`config.mk`:
```
export PLATFORM = asap7
export DESIGN_NAME = player_input_array
export DESIGN_NICKNAME = d
export VERILOG_FILES = /design/src/rtl/pong_input_pkg.sv /design/src/rtl/enc_channel.sv /design/src/rtl/player_input_array.sv
export SDC_FILE = /design/constraint.sdc
export NUM_CORES = 1
export LEC_CHECK = 0
export BUFFER_PORTS_ARGS = -buffer_cell BUFx3_ASAP7_75t_R
export CAP_MARGIN = 30
export CELL_PAD_IN_SITES_DETAIL_PLACEMENT = 2
export CELL_PAD_IN_SITES_GLOBAL_PLACEMENT = 2
export CORE_MARGIN = 1
export CORE_UTILIZATION = 35
export CORNER = BC
export DETAILED_ROUTE_END_ITERATION = 16
export PLACE_DENSITY = 0.88
export SLEW_MARGIN = 20
export SYNTH_ARGS = -nofsm -noshare
export SYNTH_HDL_FRONTEND = slang
export SYNTH_SLANG_ARGS = --single-unit
```
`constraint.sdc`:
```
# times in ps, capacitances in fF
create_clock -name clk -period 340 [get_ports clk]
set_clock_uncertainty 15 [all_clocks]
set_input_delay 68 -clock clk [delete_from_list [all_inputs] [get_ports clk]]
set_output_delay 68 -clock clk [all_outputs]
set_load 2 [all_outputs]
```
`src/rtl/pong_input_pkg.sv`:
```
// Shared definitions for the multi-player encoder/paddle input front-end.
//   quad_e / QUAD_TABLE : quadrature decode, indexed by {prev_a, prev_b, cur_a, cur_b}
//   reset_pos()         : centred paddle top row for a given screen height and length
//   clog2_int()         : ceiling log2, used for the position and counter widths
package pong_input_pkg;

    typedef enum logic [1:0] {
        Q_NONE = 2'd0,
        Q_FWD  = 2'd1,
        Q_REV  = 2'd2,
        Q_ILL  = 2'd3
    } quad_e;

    // Forward order of {A,B} is 00 -> 01 -> 11 -> 10 -> 00.
    localparam quad_e QUAD_TABLE [16] = '{
        Q_NONE, Q_FWD,  Q_REV,  Q_ILL,   // prev 00
        Q_REV,  Q_NONE, Q_ILL,  Q_FWD,   // prev 01
        Q_FWD,  Q_ILL,  Q_NONE, Q_REV,   // prev 10
        Q_ILL,  Q_REV,  Q_FWD,  Q_NONE   // prev 11
    };

    function automatic int reset_pos(input int rows, input int len);
        return (rows - len) / 2;
    endfunction

    function automatic int clog2_int(input int value);
        int r;
        r = 0;
        while ((1 << r) < value) r++;
        return r;
    endfunction

endpackage

```
`src/rtl/enc_channel.sv`:
```
// One player channel: 2-flop synchronisers, history debounce on the shared tick,
// quadrature decode, signed detent accumulator and the paddle position register.
//   clk, reset  : clock, synchronous active-low reset
//   tick        : debounce sample strobe from the shared prescaler
//   enc_a/enc_b : raw asynchronous encoder inputs
//   wide        : 1 = paddle one row longer
//   paddle      : row bitmap, bit r set = row r occupied
//   pos         : top row of the paddle
//   moved       : one-cycle pulse when pos changes
//   err         : sticky illegal-transition flag
// Build option: PADDLE_WRAP_EN makes moves and the bitmap wrap modulo SCREEN_ROWS.
module enc_channel
    import pong_input_pkg::*;
#(
    parameter int HIST_LEN          = 9,
    parameter int SCREEN_ROWS       = 16,
    parameter int PADDLE_LEN        = 3,
    parameter int QUARTERS_PER_STEP = 4,
    parameter int PW                = clog2_int(SCREEN_ROWS)
) (
    input  logic                   clk,
    input  logic                   reset,
    input  logic                   tick,
    input  logic                   enc_a,
    input  logic                   enc_b,
    input  logic                   wide,
    output logic [SCREEN_ROWS-1:0] paddle,
    output logic [PW-1:0]          pos,
    output logic                   moved,
    output logic                   err
);

    // Two spare bits: one for sign, one so +QUARTERS_PER_STEP is representable.
    localparam int AW = clog2_int(QUARTERS_PER_STEP) + 2;
    localparam logic signed [AW-1:0] ACC_MAX   = AW'(QUARTERS_PER_STEP);
    localparam logic [PW-1:0]        POS_RESET = PW'(reset_pos(SCREEN_ROWS, PADDLE_LEN));

    logic                 a_meta, a_sync, b_meta, b_sync;
    logic [HIST_LEN-1:0]  hist_a, hist_b, hist_a_next, hist_b_next;
    logic                 deb_a, deb_b;
    logic [1:0]           prev_ab;
    quad_e                quad;
    logic signed [AW-1:0] acc, acc_next, delta;
    logic                 step_dn, step_up;
    logic [PW:0]          len_w;
    logic [PW-1:0]        pos_next;

    assign hist_a_next = {hist_a[HIST_LEN-2:0], a_sync};
    assign hist_b_next = {hist_b[HIST_LEN-2:0], b_sync};
    assign quad        = QUAD_TABLE[{prev_ab, deb_a, deb_b}];
    assign len_w       = (PW+1)'(PADDLE_LEN) + (PW+1)'(wide);

    // A limit reached last clk is consumed now; a quarter arriving in the same
    // clk starts the next detent rather than being lost.
    assign step_dn  = (acc == ACC_MAX);
    assign step_up  = (acc == -ACC_MAX);
    assign acc_next = (step_dn || step_up) ? delta : acc + delta;

    // NOTE: every combinational output gets a default first so no path can infer a latch.
    always_comb begin
        delta = '0;
        case (quad)
            Q_FWD:   delta = AW'(1);
            Q_REV:   delta = '1;
            default: delta = '0;
        endcase
    end

`ifdef PADDLE_WRAP_EN
    always_comb begin
        pos_next = pos;
        if (step_dn)      pos_next = pos + PW'(1);
        else if (step_up) pos_next = pos - PW'(1);
    end

    always_comb begin
        paddle = '0;
        for (int r = 0; r < SCREEN_ROWS; r++)
            paddle[r] = ({1'b0, PW'(PW'(r) - pos)} < len_w);
    end
`else
    logic [PW:0]   max_pos;
    logic [PW-1:0] base;

    assign max_pos = (PW+1)'(SCREEN_ROWS) - len_w;

    // A paddle that just became longer while at the bottom is pulled back
    // first; any move is then applied from the clamped row with saturation.
    always_comb begin
        base     = ({1'b0, pos} > max_pos) ? max_pos[PW-1:0] : pos;
        pos_next = base;
        if (step_dn && ({1'b0, base} < max_pos)) pos_next = base + PW'(1);
        else if (step_up && (base != '0))        pos_next = base - PW'(1);
    end

    always_comb begin
        paddle = '0;
        for (int r = 0; r < SCREEN_ROWS; r++)
            paddle[r] = (r >= int'(pos)) && (r < int'(pos) + int'(len_w));
    end
`endif

    // NOTE: state registers use non-blocking assignments so every flop samples pre-edge values.
    always_ff @(posedge clk) begin
        if (!reset) begin
            a_meta  <= 1'b0;
            a_sync  <= 1'b0;
            b_meta  <= 1'b0;
            b_sync  <= 1'b0;
            // NOTE: the histories are real state that must restart clean, so they are reset too.
            hist_a  <= '0;
            hist_b  <= '0;
            deb_a   <= 1'b0;
            deb_b   <= 1'b0;
            prev_ab <= 2'b00;
            acc     <= '0;
            pos     <= POS_RESET;
            moved   <= 1'b0;
            err     <= 1'b0;
        end else begin
            a_meta  <= enc_a;
            a_sync  <= a_meta;
            b_meta  <= enc_b;
            b_sync  <= b_meta;
            if (tick) begin
                hist_a <= hist_a_next;
                hist_b <= hist_b_next;
                if (&hist_a_next)       deb_a <= 1'b1;
                else if (~|hist_a_next) deb_a <= 1'b0;
                if (&hist_b_next)       deb_b <= 1'b1;
                else if (~|hist_b_next) deb_b <= 1'b0;
            end
            prev_ab <= {deb_a, deb_b};
            acc     <= acc_next;
            pos     <= pos_next;
            moved   <= (pos_next != pos);
            if (quad == Q_ILL) err <= 1'b1;
        end
    end

endmodule

```
`src/rtl/player_input_array.sv`:
```
// Multi-player input front-end: one shared debounce prescaler feeding
// NUM_PLAYERS independent encoder/paddle channels.
//   clk, reset   : clock, synchronous active-low reset
//   enc_a, enc_b : raw encoder inputs, one bit per player
//   wide         : per-player long-paddle select
//   paddle_o     : player p bitmap at [p*SCREEN_ROWS +: SCREEN_ROWS]
//   pos_o        : player p top row at [p*PW +: PW]
//   moved_o      : per-player move pulse
//   err_o        : per-player sticky illegal-transition flag
// Build option: PADDLE_WRAP_EN (see enc_channel) selects wrapping paddles.
module player_input_array
    import pong_input_pkg::*;
#(
    parameter int NUM_PLAYERS       = 2,
    parameter int HIST_LEN          = 9,
    parameter int DEB_DIV           = 7,
    parameter int SCREEN_ROWS       = 16,
    parameter int PADDLE_LEN        = 3,
    parameter int QUARTERS_PER_STEP = 4,
    localparam int PW               = clog2_int(SCREEN_ROWS)
) (
    input  logic                               clk,
    input  logic                               reset,
    input  logic [NUM_PLAYERS-1:0]             enc_a,
    input  logic [NUM_PLAYERS-1:0]             enc_b,
    input  logic [NUM_PLAYERS-1:0]             wide,
    output logic [NUM_PLAYERS*SCREEN_ROWS-1:0] paddle_o,
    output logic [NUM_PLAYERS*PW-1:0]          pos_o,
    output logic [NUM_PLAYERS-1:0]             moved_o,
    output logic [NUM_PLAYERS-1:0]             err_o
);

    localparam int CW = (DEB_DIV > 1) ? clog2_int(DEB_DIV) : 1;

    logic [CW-1:0] cnt;
    logic          tick;

    // With DEB_DIV = 1 the count never leaves 0, so tick is permanently high.
    assign tick = (cnt == CW'(DEB_DIV - 1));

    always_ff @(posedge clk) begin
        if (!reset)    cnt <= '0;
        else if (tick) cnt <= '0;
        else           cnt <= cnt + CW'(1);
    end

    for (genvar i = 0; i < NUM_PLAYERS; i++) begin : g_ch
        enc_channel #(
            .HIST_LEN          (HIST_LEN),
            .SCREEN_ROWS       (SCREEN_ROWS),
            .PADDLE_LEN        (PADDLE_LEN),
            .QUARTERS_PER_STEP (QUARTERS_PER_STEP),
            .PW                (PW)
        ) u_ch (
            .clk    (clk),
            .reset  (reset),
            .tick   (tick),
            .enc_a  (enc_a[i]),
            .enc_b  (enc_b[i]),
            .wide   (wide[i]),
            .paddle (paddle_o[i*SCREEN_ROWS +: SCREEN_ROWS]),
            .pos    (pos_o[i*PW +: PW]),
            .moved  (moved_o[i]),
            .err    (err_o[i])
        );
    end

endmodule

```
==> results of run 1 <==
-- state kept, by name, summed over array words and instances, names as in the netlist --
register,cells
cnt,3
g_ch.u_ch.a_meta,2
g_ch.u_ch.a_sync,2
g_ch.u_ch.acc,8
g_ch.u_ch.b_meta,2
g_ch.u_ch.b_sync,2
g_ch.u_ch.deb_a,2
g_ch.u_ch.deb_b,2
g_ch.u_ch.err,2
g_ch.u_ch.hist_a,16
g_ch.u_ch.hist_b,16
g_ch.u_ch.moved,2
g_ch.u_ch.pos,8
g_ch.u_ch.prev_ab,4
-- cell usage in the layout (no fill, tap or decap), types with 2 or more instances in the layout --
master     n
AO221x1    3
OR4x1      5
DFFHQNx1  71
BUFx24     2
OA33x2     4
AO33x2     2
AO22x1     3
OR3x1     18
BUFx3     79
OAI21x1    6
AND4x1    16
AO32x1     4
NOR3x1     2
XNOR2x2   17
OA211x2   42
BUFx4f     2
AO21x1    28
OA21x2    30
INVx2      8
OR2x2      7
INVx3      2
AOI21x1    6
NOR2x2     2
AND2x2    37
OR5x1      4
FAx1       4
INVx1     49
BUFx4      9
NOR2x1    24
AND3x1    25
NAND2x1   46
XOR2x2     8
-- worst max-delay path: stages, from the launching register on --
cell	delay [ps]
DFFHQNx1	48
NOR2x2	12
FAx1	24
XOR2x2	33
XNOR2x1	21
NOR2x2	15
AO221x1	22
AO33x2	28
BUFx3	14
-- power by group --
group	total [mW]	internal, mW	leakage (nW)	switching, mW
clock	0.295	0.178	2.10	0.117
sequential	0.324	0.319	11.5	0.00453
combinational	0.0588	0.0302	40.5	0.0285
total	0.678	0.527	54.1	0.150
-- worst max-delay path by stage --
stage | endpoint | startpoint | cells after the start | slack, ps
finish | paddle_o[14] | g_ch[0].u_ch.pos[0] | 8 | -11
global route | paddle_o[14] | g_ch[0].u_ch.pos[0] | 8 | -20
CTS | paddle_o[14] | g_ch[0].u_ch.pos[0] | 8 | -14
detailed placement | paddle_o[21] | wide[1] | 9 | -0.6
global placement | paddle_o[21] | wide[1] | 9 | 1
floorplan | paddle_o[14] | wide[0] | 10 | -5
-- synthesized netlist by cell type, types with 16 or more instances --
master    instances
AND2x2           37
BUFx2            30
NAND2x1          46
AND3x1           25
INVx1            52
OR3x1            18
NOR2x1           25
OA211x2          42
DFFHQNx1         71
XNOR2x2          17
OA21x2           30
AND4x1           16
AO21x1           28
-- per-stage QoR --
stage                     hold WS [ps]  worst slack [ps]  total power [mW]  TNS, ps   util
after floorplan                   17.8             -4.98             0.381    -6.01      -
after global placement            18.2              1.23             0.391        0  0.393
after detailed placement          18.4            -0.603             0.393   -0.603  0.393
after CTS                         12.5             -13.6             0.682    -39.0  0.408
after global routing              10.2             -19.9             0.695    -65.8  0.409
final                             14.0             -11.4             0.678    -22.5  0.409
-- logic make-up after synthesis --
group / synth area share
adders and majority gates: 0.0126
and+or+nand+nor: 0.271
DFF: 0.321
xor gates and xnor gates: 0.0651
buffers and inverters: 0.0994
AOI/OAI and AO/OA: 0.231
-- what timing repair did --
item	CTS	global route
setup buffers	4	2
hold buffers	0	0
setup endpoints to repair	10	8
resized for setup	3	3
pin swaps	8	5
-- routing by layer --
layer,wire [um],vias up,share of wire,track usage
M4,64,30,0.047,0.0185
M1,-,1891,-,-
M3,692,142,0.51,0.146
M7,0,-,0,0
M5,26,0,0.019,0.0176
M2,582,2575,0.43,0.159
M6,0,0,0,0
-- final cells by class --
class	instances	area, sq um	share of cell area
Inverter	57	2.61	0.0357
Timing Repair Buffer	80	7.06	0.0965
Sequential cell	71	20.7	0.283
Tap cell	98	2.86	0.0391
Multi-Input combinational cell	354	37.5	0.513
Clock buffer	14	2.26	0.0309
Clock inverter	2	0.146	0.00199
==> results.yml, run 1 <==
logic_synthesis:
  synthesis.nets: 537
  synth_ff_type: "DFFHQNx1"
  async_flop_share: 0
  avgSynthCellArea_sq_um: 0.123
  synth_area_leader_cell: "DFFHQNx1"
  synth.distinct_cells: 44
  netlist_instances: 525
  yosys_register_bits: 71
  synth_top_cell_area_share: 0.321
  ys_top_cells_by_area: "DFFHQNx1 32%, OA211x2 7.6%, NAND2x1 6.2%"
  yosysWarnings: 1
  yosysSeqAreaShare: 0.321
  netlist_area_sq_um: 64.5
clock_tree:
  numCtsBuffers: 9
  cts_tree: "built"
  clock_latency_ps: 48
  htreeDepth: 3
  clk_pin_slew_ps: 18
  cts_root_buffer: "BUFx4"
  clk_path_buf_depth: 2
  cts_num_sinks: 71
global_route:
  track_usage: 0.0704
  grt_max_degree: 54
  grt_overflow: 0
  grt_pass1_wl_mm: 2.28
  grt_pass1_vias: 4720
floorplanning:
  core_sq_um: 179
  die_height_um: 15.6
  ios: 52
  initial_core_util: 0.361
  rows: 49
  die_w_um: 15.6
  die_area_sq_um: 243
flow_run:
  max_cap_violations: 0
detailed_routing:
  drcViolationCount: 0
  routed_wl_mm: 1.37
  num_vias: 4638
  first_iter_violations: 177
  ant_nets: 0
  wl_per_cell_um: 2.02
  vias_per_cell: 6.86
  firstDrtPassIters: 4
critical_path:
  crit_arrival_ps: 268
  critPathRequiredTime_ps: 257
  reg2reg_slack_ps: 95
  crit_path_end_kind: "output port"
  r2r_cells: 9
  crit_type: "flip-flop to output port"
  r2r_end: "g_ch[0].u_ch.acc[2]"
  crit_fanout: 6
  cp-start-kind: "flip-flop"
  r2r_start: "g_ch[0].u_ch.deb_a"
run_status:
  failed_checks: "negative setup slack"
  status: "complete, but fails checks"
worst_hold_path:
  hold_class: "primary input to flip-flop"
  hold_path_depth: 2
  min_from: "enc_a[0]"
  holdPathEnd: "g_ch[0].u_ch.a_meta"
sta:
  slew_headroom: 0.679
  hold_violations: 0
  timing.final.crit_share: 1.03
  max_freq_mhz: 2850
  rsz0062_at_grt: "true"
  worst_slack_ps: -11.4
  min_period_ps: 351
  tightest_slew_ps: 103
  finalSetupViolCount: 4
  drv_slew: 0
cells_and_area:
  final_nets: 585
  fillCellCount: 1119
  num_antenna_cells: 0
  drive_above_1_share: 0.450
  final_cells: 676
  fin_area_sq_um: 73.1
  syn_to_final_growth_pct: 13.3
placed_design:
  place_hpwl_mm: 1.01
  place_inst: 656
  io_buffers: 51
  placed_area_sq_um: 70.3
  gp_congestion: 0.542
pwr:
  peakVddDrop_v: 0.00309
  p_per_area_nw_per_um2: 9270
  p_leak_nw: 54.1
Note: power is estimated with default switching activity, not from simulation.
==> inputs of run 2 (changes only) <==
--- a/config.mk
+++ b/config.mk
@@ -14,7 +14,7 @@
 export CORNER = BC
 export DETAILED_ROUTE_END_ITERATION = 16
 export PLACE_DENSITY = 0.88
-export SLEW_MARGIN = 20
+export SLEW_MARGIN = 25
 export SYNTH_ARGS = -nofsm -noshare
 export SYNTH_HDL_FRONTEND = slang
 export SYNTH_SLANG_ARGS = --single-unit
==> constraint.sdc (replaced) <==
# times in ps, capacitances in fF
create_clock -name clk -period 310 [get_ports clk]
set_clock_uncertainty 15 [all_clocks]
set_input_delay 31 -clock clk [delete_from_list [all_inputs] [get_ports clk]]
set_output_delay 31 -clock clk [all_outputs]
set_load 2 [all_outputs]
==> run 2 against run 1 <==
The run still ends with negative setup slack unresolved. Non-clock buffer count up 10. Register-to-register slack lost 32 ps. Sequential share of layout area fell by 0.41 points. Hold slack got worse by 9.2 ps.
==> results.yml, run 2 (synthesis results as in run 1) <==
critical_path:
  crit_path_end_kind: "output port"
  cp_slowest_stage_delay_ps: 43
  worstPathBufferInverterCount: 1
  crit_arrival_ps: 267
  r2r_start: "g_ch[0].u_ch.deb_a"
  cp-start-kind: "flip-flop"
  worstPathCellList: "NOR2x1, FAx1, XOR2x2, XNOR2x1, NOR2x2, AO221x1, AO33x2, BUFx3"
  crit_type: "flip-flop to output port"
  cp_slowest_cell: "DFFHQNx1"
  critPathRequiredTime_ps: 264
  r2r_end: "g_ch[0].u_ch.acc[2]"
  r2r_cells: 9
  reg2reg_slack_ps: 63
  path_delay_family: "XOR/XNOR gates"
  crit_fanout: 7
cells_and_area:
  fin_area_sq_um: 74.2
  final_common_cell: "BUFx3"
  drive_above_1_share: 0.457
  final_cell_mix: "75 x BUFx3, 71 x DFFHQNx1, 49 x INVx1, 46 x NAND2x1, 42 x OA211x2"
  biggestRegsByFlops: "g_ch.u_ch.hist_a (16), g_ch.u_ch.hist_b (16)"
  num_antenna_cells: 0
  final_nets: 595
  syn_to_final_growth_pct: 14.9
clock_tree:
  clk_pin_slew_ps: 20
  numCtsBuffers: 9
  cts_root_buffer: "BUFx4"
  cts_num_sinks: 71
  cts_tree: "built"
  htreeDepth: 3
  clock_latency_ps: 48
  clk_path_buf_depth: 2
placed_design:
  io_buffers: 51
  gp_congestion: 0.525
  place_hpwl_mm: 1.02
  placed_area_sq_um: 69.3
  dp_slack_ps: -22.1
worst_hold_path:
  hold_class: "primary input to flip-flop"
  min_from: "reset"
  hold_path_depth: 3
  holdPathEnd: "g_ch[1].u_ch.moved"
floorplanning:
  die_height_um: 15.6
  initial_core_util: 0.361
  die_w_um: 15.6
  rows: 49
  ios: 52
  die_area_sq_um: 243
  core_sq_um: 179
detailed_routing:
  routed_wl_mm: 1.46
  num_vias: 4817
  vias_per_cell: 7.02
  first_iter_violations: 106
  route.m4.wl_um: 80
  firstDrtPassIters: 4
  wl_per_cell_um: 2.12
  ant_nets: 0
  maxUsedRoutingLayer: "M5"
  wl_m3_um: 752
  drt-m2-wl_um: 592
  drcViolationCount: 0
pwr:
  p_per_area_nw_per_um2: 10800
  peakVddDrop_v: 0.00316
  p_leak_nw: 54.8
global_route:
  grt_overflow: 0
  track_usage: 0.0736
  grt_max_degree: 38
  grt_pass1_vias: 4847
  grt_pass1_wl_mm: 2.38
sta:
  drv_slew: 0
  timing.final.crit_share: 1.01
  finalSetupViolCount: 2
  slew_headroom: 0.562
  worst_slack_ps: -2.88
  fin_setup_tns_ps: -4.33
  rsz0062_at_grt: "true"
  min_period_ps: 313
  max_freq_mhz: 3200
  tightest_slew_ps: 140
  hold_violations: 0
flow_run:
  max_cap_violations: 0
run_status:
  failed_checks: "negative setup slack"
  status: "complete, but fails checks"
## run 2: cell types whose count changed in the layout (fill, tap and decap cells not counted), sizes merged
cell  previous run  this run
BUF             94       104
## run 2: per-layer routing
metal / GRT usage / up-vias
M1: - / 1911
M2: 0.162 / 2706
M3: 0.157 / 170
M4: 0.0167 / 30
M5: 0.0196 / 0
M6: 0 / 0
M7: 0 / -
## run 2: worst register-to-register path, stage by stage, from the launching register on
cell	delay [ps]
DFFHQNx1	51
XNOR2x2	27
XNOR2x2	32
OR2x2	21
FAx1	20
INVx1	9
AND3x1	13
AO21x1	17
XNOR2x2	21
AND2x2	14
## run 2: layout make-up
class	instances	area [sq um]
Fill cell	1098	104
Multi-Input combinational cell	354	37.5
Sequential cell	71	20.7
Timing Repair Buffer	90	7.73
Tap cell	98	2.86
Inverter	57	2.61
Clock buffer	14	2.58
Clock inverter	2	0.219
## run 2: worst max path at each step
stage                             start      endpoint  cells past startpoint
finish              g_ch[0].u_ch.pos[0]  paddle_o[14]                      8
global route        g_ch[1].u_ch.pos[0]  paddle_o[21]                      8
CTS                 g_ch[1].u_ch.pos[0]  paddle_o[21]                      8
detailed placement              wide[0]  paddle_o[14]                      7
global placement                wide[0]  paddle_o[14]                      7
floorplan           g_ch[1].u_ch.pos[1]  paddle_o[21]                      9
## run 2: stage by stage
stage	util	power, mW	cells	hold WS, ps
finish	0.415	0.798	686	4.75
detailed placement	0.388	0.427	646	18.4
global route	0.415	0.816	686	3.65
floorplan	-	0.416	525	17.8
global placement	0.388	0.425	646	18.0
CTS	0.411	0.798	678	0.168
## run 2: report_power, final
| group | leakage (nW) | internal (mW) | total [mW] | switching, mW |
|---|---|---|---|---|
| clock | 2.55 | 0.232 | 0.374 | 0.141 |
| combinational | 40.7 | 0.0363 | 0.0688 | 0.0325 |
| sequential | 11.5 | 0.350 | 0.355 | 0.00516 |
## run 2: what timing repair did
action / CTS / global route
endpoints found under the hold margin: 18 / 2
resized for setup: 4 / 1
hold buffers: 12 / 2
endpoints found under the setup margin: 7 / 5
setup buffers: 4 / 6
pin swaps: 10 / 6
==> inputs of run 3 (changes only) <==
--- a/config.mk
+++ b/config.mk
@@ -9,7 +9,7 @@
 export CAP_MARGIN = 30
 export CELL_PAD_IN_SITES_DETAIL_PLACEMENT = 2
 export CELL_PAD_IN_SITES_GLOBAL_PLACEMENT = 2
-export CORE_MARGIN = 1
+export CORE_MARGIN = 0.5
 export CORE_UTILIZATION = 35
 export CORNER = BC
 export DETAILED_ROUTE_END_ITERATION = 16
==> run 3 against run 2 <==
Largest power group unchanged. Critical path depth unchanged. Clock power fell by 1%. Sequential share of layout area decreased by 0.15 points. Combinational power about the same. Utilization down 0.61 points. Via count rose by 0.54%. Flip-flop and latch count unchanged. The flow now finishes without violations.
==> results.yml, run 3 (synthesis results as in run 1) <==
clock_tree:
  cts_num_sinks: 71
  htreeDepth: 3
  numCtsBuffers: 9
  clock_latency_ps: 49
  clk_pin_slew_ps: 18
  cts_tree: "built"
  cts_root_buffer: "BUFx4"
  clk_path_buf_depth: 2
global_route:
  grt_pass1_wl_mm: 2.33
  grt_util_m3: 0.178
  grt_pass1_vias: 4745
  grt.m4_usage: 0.0215
  gr-usage-m2: 0.184
  grt_max_degree: 39
  track_usage: 0.0843
  grt_busiest_layer: "M2"
  grt_overflow: 0
placed_design:
  place_hpwl_um: 992
  gp_congestion: 0.541
  placed_area_sq_um: 69.6
  io_buffers: 51
pwr:
  p_sw_mw: 0.178
  p_leak_nw: 55.0
  peakVddDrop_v: 0.00376
  internal-power_mw: 0.615
  p_per_area_nw_per_um2: 10600
  pwr-share-comb: 0.087
  pwr-share-seq: 0.447
  clockPowerShare: 0.466
  netSwitchingFraction: 0.224
sta:
  drv_slew: 0
  tightest_slew_ps: 88.2
  timing.final.crit_share: 0.999
  slew_headroom: 0.724
  max_freq_mhz: 3230
  worst_hold_slack_ps: 6.15
  min_period_ps: 310
  rsz0062_at_grt: "true"
  finalSetupViolCount: 0
  hold_violations: 0
cells_and_area:
  num_antenna_cells: 0
  fillCellCount: 1109
  final_nets: 597
  fin_area_sq_um: 74.6
  drive_above_1_share: 0.458
  final_common_cell: "BUFx3"
  biggestRegsByFlops: "g_ch.u_ch.hist_a (16), g_ch.u_ch.hist_b (16)"
  syn_to_final_growth_pct: 15.5
  final_cell_mix: "78 x BUFx3, 71 x DFFHQNx1, 50 x INVx1, 46 x NAND2x1, 42 x OA211x2"
  fin_util: 0.409
floorplanning:
  initial_core_util: 0.354
  die_height_um: 14.6
  rows: 50
  core_sq_um: 182
  die_area_sq_um: 213
  die_w_um: 14.6
  ios: 52
critical_path:
  crit_type: "flip-flop to output port"
  crit_fanout: 7
  critPathRequiredTime_ps: 264
  cp-start-kind: "flip-flop"
  crit_arrival_ps: 264
  crit_path_end_kind: "output port"
detailed_routing:
  route.m4.wl_um: 81
  first_iter_violations: 175
  drcViolationCount: 0
  vias_per_cell: 7.02
  wl_per_cell_um: 2.07
  routed_wl_mm: 1.43
  num_vias: 4843
  ant_nets: 0
  firstDrtPassIters: 4
  drt-m2-wl_um: 570
  wl_m3_um: 745
worst_hold_path:
  hold_class: "primary input to flip-flop"
run_status:
  status: "finished clean"
flow_run:
  max_cap_violations: 0
==> run 3: power by group through the flow <==
stage,clock network [mW],logic [mW],registers [mW]
finish,0.369,0.0691,0.355
global route,0.383,0.0722,0.355
CTS,0.374,0.0673,0.355
detailed placement,0,0.0588,0.368
global placement,0,0.0574,0.368
floorplan,0,0.0484,0.368
==> run 3: what timing repair did <==
item                                    in CTS  in global routing
endpoints found under the setup margin       9                  4
gates resized for setup                      3                  2
hold buffers                                13                  0
hold endpoints to repair                     7                  0
setup buffers                                8                  3
pin swaps                                    9                  8
==> run 3: critical path, cell delays in order (launching register included) <==
cell,delay [ps]
DFFHQNx1,42
NOR2x1,14
FAx1,24
XOR2x2,33
XNOR2x1,20
NOR2x2,16
AO221x1,23
AO33x2,29
BUFx6f,13
==> run 3: path summary, 6_finish.rpt <==
| kind | from | to | slack (ps) | cells past startpoint |
|---|---|---|---|---|
| worst max-delay path | g_ch[0].u_ch.pos[0] | paddle_o[14] | 0.4 | 8 |
| worst min-delay path | reset | g_ch[1].u_ch.moved | 6 | 3 |
| worst max register to register | g_ch[0].u_ch.deb_b | g_ch[0].u_ch.acc[2] | 66 | 9 |
| worst min register to register | g_ch[0].u_ch.a_meta | g_ch[0].u_ch.a_sync | 17 | 1 |
==> run 3: final cells by class <==
| type | count | area, sq um | area share |
|---|---|---|---|
| Inverter | 57 | 2.60 | 0.0348 |
| Sequential cell | 71 | 20.7 | 0.278 |
| Multi-Input combinational cell | 354 | 37.5 | 0.503 |
| Timing Repair Buffer | 92 | 7.92 | 0.106 |
| Clock inverter | 2 | 0.423 | 0.00567 |
| Tap cell | 100 | 2.92 | 0.0391 |
| Clock buffer | 14 | 2.54 | 0.0340 |
==> run 3: stage by stage <==
| step | setup WS (ps) | TNS, ps | std cells | power, mW |
|---|---|---|---|---|
| after floorplan | 10.9 | 0 | 525 | 0.416 |
| after global placement | -12.9 | -20.1 | 650 | 0.425 |
| after detailed placement | -20.9 | -44.1 | 650 | 0.427 |
| after CTS | -0.116 | -0.116 | 687 | 0.796 |
| after global routing | -10.6 | -27.2 | 690 | 0.810 |
| final | 0.386 | 0 | 690 | 0.793 |
==> run 3: layer usage <==
layer  part of all wire  vias to the layer above
M2                 0.40                     2735
M4                0.057                       28
M7                    0                        -
M1                    -                     1914
M5                0.020                        0
M3                 0.52                      166
M6                    0                        0
